--- src/rtl/serial_sample_responder.sv ---
// Device end of the serial sample link: on a start bit, shifts the held sample out MSB-first.
// A 1-deep pending buffer keeps samples that arrive mid-frame from tearing the frame in flight.
module serial_sample_responder #(
  parameter int WIDTH = 12
) (
  input  logic             clk,
  input  logic             rst,
  input  logic             din,
  input  logic [WIDTH-1:0] sample_in,
  input  logic             sample_valid,
  output logic             dout,
  output logic             busy,
  output logic             done,
  output logic             overrun
);

  localparam int CW = $clog2(WIDTH);

  typedef enum logic {IDLE = 1'b0, SHIFT = 1'b1} state_t;

  state_t           state, state_nx;
  logic [WIDTH-1:0] h, h_nx, p, p_nx;
  logic             pv, pv_nx;
  logic [CW-1:0]    cnt, cnt_nx, cnt_m1;
  logic             dout_nx, busy_nx, done_nx, ovr_nx;

  assign cnt_m1 = cnt - 1'b1;

  always_ff @(posedge clk or posedge rst) begin
    if (rst) state <= IDLE;
    else     state <= state_nx;
  end

  always_comb begin
    state_nx = state;
    case (state)
      IDLE:    if (din) state_nx = SHIFT;
      SHIFT:   if (cnt == '0) state_nx = IDLE;
      default: state_nx = IDLE;
    endcase
  end

  // cnt holds the index of the bit currently on dout while shifting
  always_comb begin
    h_nx    = h;
    p_nx    = p;
    pv_nx   = pv;
    cnt_nx  = cnt;
    dout_nx = dout;
    busy_nx = busy;
    done_nx = 1'b0;
    ovr_nx  = overrun;
    case (state)
      IDLE: begin
        if (din) begin
          dout_nx = h[WIDTH-2];
          busy_nx = 1'b1;
          cnt_nx  = CW'(WIDTH - 2);
          if (sample_valid) begin
            p_nx  = sample_in;
            pv_nx = 1'b1;
            if (pv) ovr_nx = 1'b1;
          end
        end else begin
          busy_nx = 1'b0;
          if (sample_valid) h_nx = sample_in;
          dout_nx = h_nx[WIDTH-1];
        end
      end
      SHIFT: begin
        if (cnt == '0) begin
          busy_nx = 1'b0;
          done_nx = 1'b1;
          pv_nx   = 1'b0;
          // newest sample wins; dropping a pending one counts as overrun
          if (sample_valid) begin
            h_nx = sample_in;
            if (pv) ovr_nx = 1'b1;
          end else if (pv) begin
            h_nx = p;
          end
          dout_nx = h_nx[WIDTH-1];
        end else begin
          dout_nx = h[cnt_m1];
          cnt_nx  = cnt_m1;
          if (sample_valid) begin
            p_nx  = sample_in;
            pv_nx = 1'b1;
            if (pv) ovr_nx = 1'b1;
          end
        end
      end
      default: ;
    endcase
  end

  always_ff @(posedge clk or posedge rst) begin
    if (rst) begin
      h       <= '0;
      p       <= '0;
      pv      <= 1'b0;
      cnt     <= '0;
      dout    <= 1'b0;
      busy    <= 1'b0;
      done    <= 1'b0;
      overrun <= 1'b0;
    end else begin
      h       <= h_nx;
      p       <= p_nx;
      pv      <= pv_nx;
      cnt     <= cnt_nx;
      dout    <= dout_nx;
      busy    <= busy_nx;
      done    <= done_nx;
      overrun <= ovr_nx;
    end
  end

endmodule

--- config.mk ---
export PLATFORM = ihp-sg13g2
export DESIGN_NAME = serial_sample_responder
export DESIGN_NICKNAME = d
export VERILOG_FILES = /design/src/rtl/serial_sample_responder.sv
export SDC_FILE = /design/constraint.sdc
export NUM_CORES = 1
export LEC_CHECK = 0
export ABC_AREA = 1
export BUFFER_PORTS_ARGS = -buffer_cell sg13g2_buf_2
export CORE_ASPECT_RATIO = 0.75
export CORE_MARGIN = 24
export CORE_UTILIZATION = 48
export CTS_CLUSTER_SIZE = 8
export DETAILED_ROUTE_END_ITERATION = 8
export GPL_TIMING_DRIVEN = 1
export PLACE_DENSITY_LB_ADDON = 0.05
export SYNTH_ARGS = -nofsm -noshare
export SYNTH_HDL_FRONTEND = slang
export SYNTH_SLANG_ARGS = --single-unit
--- constraint.sdc ---
create_clock -name clk -period 2.7 [get_ports clk]
set_input_delay 0.27 -clock clk [delete_from_list [all_inputs] [get_ports clk]]
set_output_delay 0.27 -clock clk [all_outputs]
set_load 0.03 [all_outputs]
## Word-level counts from Yosys, hierarchy flattened

Index checks and enable logic that the tools add are counted.

- Register bits: 34
- Input bits: 16
- Output and inout port bits: 4

- Add/subtract/negate cells: 1
- Bitwise logic cells: 1
- Eq/ne operators: 6
- Magnitude comparators: 1
- Muxes and demuxes: 33
- Reductions and logical operators: 4

Operators with widths:

| cell | number |
|---|---|
| two-way mux 12 bit | 8 |
| case mux 12 bit (2 select lines) | 2 |
| two-way mux 1 bit | 14 |
| case mux 1 bit (2 select lines) | 5 |
| two-way mux 4 bit | 2 |
| inequality test 2 bit (second input constant) | 4 |
| case mux 4 bit (2 select lines) | 1 |
| less-than comparator 4 x 5 -> 1 bit (second input constant) | 1 |
| binary-select mux 1 bit (select 4 bit) | 1 |
| logical NOT 4 bit | 1 |
| AND reduction 2 bit | 2 |
| AND reduction 4 bit | 1 |
| subtractor 4 x 1 -> 4 bit (second input constant) | 1 |
| inequality test 3 x 2 -> 1 bit (second input constant) | 1 |
| inequality test 2 x 1 -> 1 bit (second input constant) | 1 |
| inverter 1 bit | 1 |

## Logic depth before layout (Yosys ltp)

Gate-level depths: netlist (run 1).

- Depth in word-level cells: 5
- Mapped depth: 10

## Worst setup path after synthesis (run 1)

OpenSTA, ideal clock, no wires.

- Path type: reg-to-reg
- Start: register cnt[0]
- End: register h[10]
- Data required time: 2.579 ns
- Stages on the path, launching flop included: 9
- Path slack: 1.511 ns
- Arrival time: 1.069 ns
- Clock period less this slack: 1.189 ns
- Path through: dfrbpq_1 > nor2_2 > nand3b_1 > nor2_2 > nor2_2 > nor3_2 > buf_8 > nor2_1 > a21oi_2

- Word-level cells in the longest chain between the ends: 3

Ends and longest elaborated chain:

| item | RTL line | source |
|---|---|---|
| start, declared | 24 | `logic [CW-1:0] cnt, cnt_nx, cnt_m1;` |
| start signal, assigned | 111 | `cnt <= cnt_nx;` |
| logical NOT 4 bit | 71 | `if (cnt == '0) begin` |
| inequality test 2 x 1 -> 1 bit (no line) | - |  |
| AND reduction 4 bit (no line) | - |  |
| end signal, assigned | 108 | `h <= h_nx;` |
| end, declared | 22 | `logic [WIDTH-1:0] h, h_nx, p, p_nx;` |

Every way passes these cells.
A chain may end at the register's enable or synchronous reset.

## Final worst setup path (run 1)

- Start: register cnt[0]
- End: register h[7]

The elaborated chain is that of the path after synthesis.

==> results of run 1 <==
-- stage by stage --
step	area (um2)	setup slack, ns	instances
after global routing	3430	0.912	227
after floorplan	3100	1.51	185
after CTS	3430	1.10	227
final	3430	1.08	227
after global placement	3260	1.23	212
after detailed placement	3260	1.14	212
-- synth_stat cells, drive strengths merged --
cell / number / area (um2)
nand3b: 1 / 12.7
nor3: 2 / 25.4
a21oi: 20 / 230
inv: 17 / 92.5
a22oi: 2 / 21.7
nor2: 28 / 214
buf: 6 / 109
nand2b: 12 / 109
and2: 1 / 9.07
nand3: 6 / 54.4
o21ai: 13 / 118
nand2: 30 / 221
a21o: 4 / 50.8
dfrbpq: 34 / 1670
mux2: 9 / 163
-- area by class of cell --
class	instances	area (um2)
fillers	334	2530
flip-flops and latches	34	1670
multi-input cells	128	1230
repair buffers	33	274
clock buffers	9	131
inverters	17	92.5
clock inverters	6	32.7
-- metal layers --
metal	wire length, um	vias up	global-route usage [%]
Metal1	-	708	-
Metal3	2320	16	8.06
Metal2	2560	561	9.70
Metal5	0	-	0
Metal4	64	0	0
-- sequential cells by signal, summed over array words and instances, names as in the netlist --
| name | flops |
|---|---|
| done | 1 |
| busy | 1 |
| state | 1 |
| overrun | 1 |
| pv | 1 |
| h | 12 |
| cnt | 4 |
| dout | 1 |
| p | 12 |
-- path summary, 6_finish.rpt --
| kind | to | startpoint | cells past startpoint |
|---|---|---|---|
| max in group asynchronous | p[2]$_DFFE_PP0P_ | rst | 4 |
| min in group asynchronous | p[7]$_DFFE_PP0P_ | rst | 2 |
| worst min register to register | overrun$_DFFE_PP0P_ | overrun$_DFFE_PP0P_ | 1 |
| worst max register to register | h[7]$_DFFE_PP0P_ | cnt[0]$_DFFE_PP0P_ | 9 |
| worst max-delay path | h[7]$_DFFE_PP0P_ | cnt[0]$_DFFE_PP0P_ | 9 |
| worst min-delay path | p[1]$_DFFE_PP0P_ | sample_in[1] | 3 |
-- cell families after synthesis --
group                  Yosys count
AO/OA/AOI/OAI                   39
flip-flops                      34
buffers and inverters           23
multiplexers                     9
AND/OR/NAND/NOR                 80
-- where the power goes --
part / internal (mW) / switching (mW) / total [mW]
logic: 0.216 / 0.285 / 0.501
registers: 0.967 / 0.0871 / 1.05
clock network: 0.128 / 0.117 / 0.246
-- worst max-delay path, cell delays in order (launching register included) --
cell      delay (ns)
dfrbpq_1        0.24
nor2_2          0.15
nand3b_1        0.26
nor2_2          0.12
nor2_2          0.11
nor3_2          0.15
buf_1           0.16
buf_1           0.19
nor2_1          0.06
a21oi_1         0.06
==> results.md, run 1 <==
* Status: finished, final reports clean
* Power density over the cells at 526 mW/mm2
* DP Wirelength at 3.83 mm
* FP Rows at 17
* Tap cells at 0
* Die width at 141 um
* Hold slack at 0.237 ns
* Worst endpoint required time at 2.80 ns
* DR vias/cell at 5.66
* RSZ-0062 raised after global routing: no
* CP startpoint kind: flip-flop
* Most common cell after layout, fill and taps aside: dfrbpq_1
* Final setup fails at 0
* Complex-gate fraction of the synthesized area at 13.6%
* Routed len/inst at 21.8 um
* Crit path DAT at 1.72 ns
* Die height at 118 um
* CTS-repair resized insts at 0
* Least-Margin Pin Slew at 0.244 ns
* Largest net degree at the start of global routing at 9
* Xor and xnor fraction of the mapped netlist area at 0%
* Post-CTS setup buffers at 0
* Area delta synth->final at 10.6%
* Max Root-Sink Buffers at 2
* Post-synthesis register bit count at 34
* Port Buffers at 19
* Critical path endpoint category: flip-flop
* Final setup TNS at 0 ns
* Max-slew violations at 0
* Starting Density at 52.0%
* Global-route wire length before repair at 8.01 mm
* R2R setup slack at 1.08 ns
* Syn Area/Cell at 16.7 um2
* Vias in the first global route at 1363
* Max-fanout violation count at 0
* Iteration-0 DRC Markers at 43
* Proportion of layout cells with a drive suffix above 1 at 18.5%
* Worst Clk Skew at 0.00364 ns
* Largest family of logic cells by synthesized area: simple AND/OR/NAND/NOR gates
* Ports at 20
* Max FO, Critical Path at 8
* Core Util, Final at 57.5%
* Core Box Area at 0.00595 mm2
* TritonCTS Buffers at 9
* Hold_buf cts at 0
* Total track usage at 4.41%
* DRC violations left at 0
* CTS tree: built
* Worst VDD drop at 3150 uV
* Yosys warning count at 1
* Final Critical Period at 1.62 ns
* Tot Pwr at 1.80 mW
* Clk root buf: buf_4
* Clock-pin slew on the worst setup and hold paths at 0.04 ns
* Max-cap violations at 0
* GP Congestion at 0.476
* CTS Sinks at 34
* Worst Path Class, Setup: flip-flop to flip-flop
* Synth unique cells at 20
* Final nets at 239
* Final period utilization at 60.0%
* Rel. slew slack at 90.3%
* Simple-gate share of the synthesized area at 20.9%
* Pre-Repair DR Iteration Count at 4
* Antenna fix cells at 0
* H-tree levels at 3
* Most frequent cells in the layout: dfrbpq_1 (34), nand2_1 (29), nor2_1 (25)
* Grt ovf at 0
* Hold Fails Final Rpt at 0
* Final wirelength at 4.95 mm
* Clock latency on the worst-skew pair at 0.22 ns
* Antenna violations before repair at 0
* Seq/Total Area, Yosys at 53.8%
* Hold Path Class: input pin to flip-flop
* Cells after Synth at 185
* Leak pwr at 174 nW
* Die area at 0.0165 mm2
* Max Clock Freq at 617 MHz
* Vias at 1285
* Mapped Area at 0.00310 mm2
* Mux cell area share after synthesis at 5.27%
* Final ANT Viol Nets at 0
* Syn nets at 201
(Power assumes the default switching activity.)
==> run 2, diff against run 1 <==
clock period = 1.3 ns   (was 2.7 ns; I/O delays follow)
==> run 2 against run 1 <==
Net effect:
- global-route usage increased by 0.29 points
- core utilization increased by 1.0 points
- sequential share of layout area decreased by 0.86 points
- flip-flop and latch count unchanged
- via count increased by 5.9%
- design area increased by 1.8%
- clock skew increased by 0.0025 ns
- sequential power increased by 110%
- clock-buffer cell count unchanged
==> results.md, run 2 (synthesis gave the netlist of run 1 again) <==
* Die height at 118 um (unchanged)
* Final nets at 245 (was 239)
* Pre-Repair DR Iteration Count at 5 (was 4)
* Hold Path Class: input pin to flip-flop (unchanged)
* Max Clock Freq at 806 MHz (was 617 MHz)
* Max-slew violations at 0 (unchanged)
* Final period utilization at 95.4% (was 60.0%)
* TritonCTS Buffers at 9 (unchanged)
* Ports at 20 (unchanged)
* Proportion of layout cells with a drive suffix above 1 at 18.9% (was 18.5%)
* Critical path endpoint category: flip-flop (unchanged)
* Max-fanout violation count at 0 (unchanged)
* Final Critical Period at 1.24 ns (was 1.62 ns)
* GP Congestion at 0.479 (was 0.476)
* Hold Fails Final Rpt at 0 (unchanged)
* Crit path DAT at 1.34 ns (was 1.72 ns)
* Reg2reg start: cnt[1]$_DFFE_PP0P_ (was cnt[0]$_DFFE_PP0P_)
* Clk root buf: buf_4 (unchanged)
* H-tree levels at 3 (unchanged)
* Grt ovf at 0 (unchanged)
* Worst VDD drop at 12100 uV (was 3150 uV)
* Final ANT Viol Nets at 0 (unchanged)
* Max Root-Sink Buffers at 2 (unchanged)
* Routed len/inst at 22.2 um (was 21.8 um)
* Most frequent cells in the layout: dfrbpq_1 (34), nand2_1 (29), nor2_1 (25) (unchanged)
* Worst endpoint required time at 1.40 ns (was 2.80 ns)
* Least-Margin Pin Slew at 0.210 ns (was 0.244 ns)
* Final wirelength at 5.18 mm (was 4.95 mm)
* Die area at 0.0165 mm2 (unchanged)
* CP startpoint: cnt[1]$_DFFE_PP0P_ (was cnt[0]$_DFFE_PP0P_)
* Max FO, Critical Path at 8 (unchanged)
* Crit-path cells: nor2_2 > nand3b_1 > nor2_2 > nor2_2 > nor3_2 > buf_1 > buf_1 > a21oi_2 (was nor2_2 > nand3b_1 > nor2_2 > nor2_2 > nor3_2 > buf_1 > buf_1 > nor2_1 > a21oi_1)
* Largest regs: h (12), p (12), cnt (4) (unchanged)
* Total track usage at 4.70% (was 4.41%)
* Global-route wire length before repair at 8.61 mm (was 8.01 mm)
* CP peak stage delay at 0.22 ns (was 0.26 ns)
* Hold_buf cts at 0 (unchanged)
* Rel. slew slack at 91.6% (was 90.3%)
* FP Rows at 17 (unchanged)
* DP Wirelength at 4.03 mm (was 3.83 mm)
* CTS Sinks at 34 (unchanged)
* R2R setup slack at 0.06 ns (was 1.08 ns)
* Antenna violations before repair at 0 (unchanged)
* Wire length on Metal4 at 95 um (was 64 um)
* Crit path max-delay cell type: dfrbpq_1 (was nand3b_1)
* Final setup fails at 0 (unchanged)
* Worst Path Class, Setup: flip-flop to flip-flop (unchanged)
* Iteration-0 DRC Markers at 61 (was 43)
* Vias in the first global route at 1448 (was 1363)
* Power density over the cells at 1090 mW/mm2 (was 526 mW/mm2)
* Largest net degree at the start of global routing at 9 (unchanged)
* Clock latency on the worst-skew pair at 0.22 ns (about the same)
* Routed length on Metal3 at 2.40 mm (was 2.32 mm)
* Worst Clk Skew at 0.00611 ns (was 0.00364 ns)
* Metal2 Wirelength at 2.68 mm (was 2.56 mm)
* DRC violations left at 0 (unchanged)
* Final setup TNS at 0 ns (unchanged)
* Antenna fix cells at 0 (unchanged)
* Port Buffers at 19 (unchanged)
* Core Util, Final at 58.6% (was 57.5%)
* Clock-pin slew on the worst setup and hold paths at 0.04 ns (about the same)
* Hold Path Origin: sample_in[2] (was sample_in[1])
* CTS tree: built (unchanged)
* Most frequent cell on the critical path: nor2_2 (unchanged)
* Tap cells at 0 (unchanged)
* RSZ-0062 raised after global routing: yes (was no)
* Status: finished, final reports clean (unchanged)
* Core Box Area at 0.00595 mm2 (unchanged)
* Most common cell after layout, fill and taps aside: dfrbpq_1 (unchanged)
* Die width at 141 um (unchanged)
* Max-cap violations at 0 (unchanged)
* Area delta synth->final at 12.6% (was 10.6%)
* DR vias/cell at 5.84 (was 5.66)
* Leak pwr at 172 nW (was 174 nW)
* Vias at 1361 (was 1285)
* Starting Density at 52.0% (unchanged)
* CP startpoint kind: flip-flop (unchanged)
run 2: cell types whose count changed in the layout (fill, tap and decap cells not counted):
cell	before	now
buf_1	14	18
buf_2	19	20
buf_8	0	1
run 2: cell type report:
cell class,instances,area (um2)
multi-input cells,128,1230
clock inverters,6,32.7
inverters,17,92.5
flip-flops and latches,34,1670
repair buffers,39,336
fillers,330,2470
clock buffers,9,131
run 2: worst paths after layout:
check	endpoint	cells past startpoint
worst max-delay path	h[4]$_DFFE_PP0P_	8
worst min-delay path	p[2]$_DFFE_PP0P_	3
worst max register to register	h[4]$_DFFE_PP0P_	8
worst min register to register	overrun$_DFFE_PP0P_	1
max in group asynchronous	h[11]$_DFFE_PP0P_	3
min in group asynchronous	p[10]$_DFFE_PP0P_	2
run 2: where the power goes:
part / total (mW) / switching, mW / internal (mW)
clock network: 0.522 / 0.255 / 0.267
registers: 2.17 / 0.167 / 2.01
logic: 1.11 / 0.622 / 0.484
run 2: metrics by stage:
stage / power, mW / instance area, um2 / cells / hold slack (ns) / setup WS, ns
3_5_place_dp: 3.29 / 3320 / 218 / 0.278 / 0.0873
3_3_place_gp: 3.27 / 3320 / 218 / 0.272 / 0.142
6_report: 3.80 / 3490 / 233 / 0.0942 / 0.0592
2_1_floorplan: 3.05 / 3100 / 185 / 0.252 / 0.111
4_1_cts: 3.82 / 3490 / 233 / 0.0855 / 0.0793
5_1_grt: 4.05 / 3490 / 233 / 0.0771 / -0.0489
run 2: repair_timing:
item | in CTS | in global routing
endpoints found under the hold margin | 0 | 0
setup buffers | 0 | 0
endpoints found under the setup margin | 0 | 9
gates resized for setup | 0 | 0
run 2: critical path: cells and delay by family (launching register included):
family                 cells  cell delay (ns)
buffers and inverters      2             0.35
DFF                        1             0.22
and+or+nand+nor            5             0.48
AOI/OAI and AO/OA          1             0.07
run 2: routing by layer:
| layer | share of wire (%) | vias up | GRT usage, % |
|---|---|---|---|
| Metal1 | - | 725 | - |
| Metal2 | 52 | 599 | 10.7 |
| Metal3 | 46 | 35 | 8.30 |
| Metal4 | 1.8 | 2 | 0 |
| Metal5 | 0.096 | - | 0 |
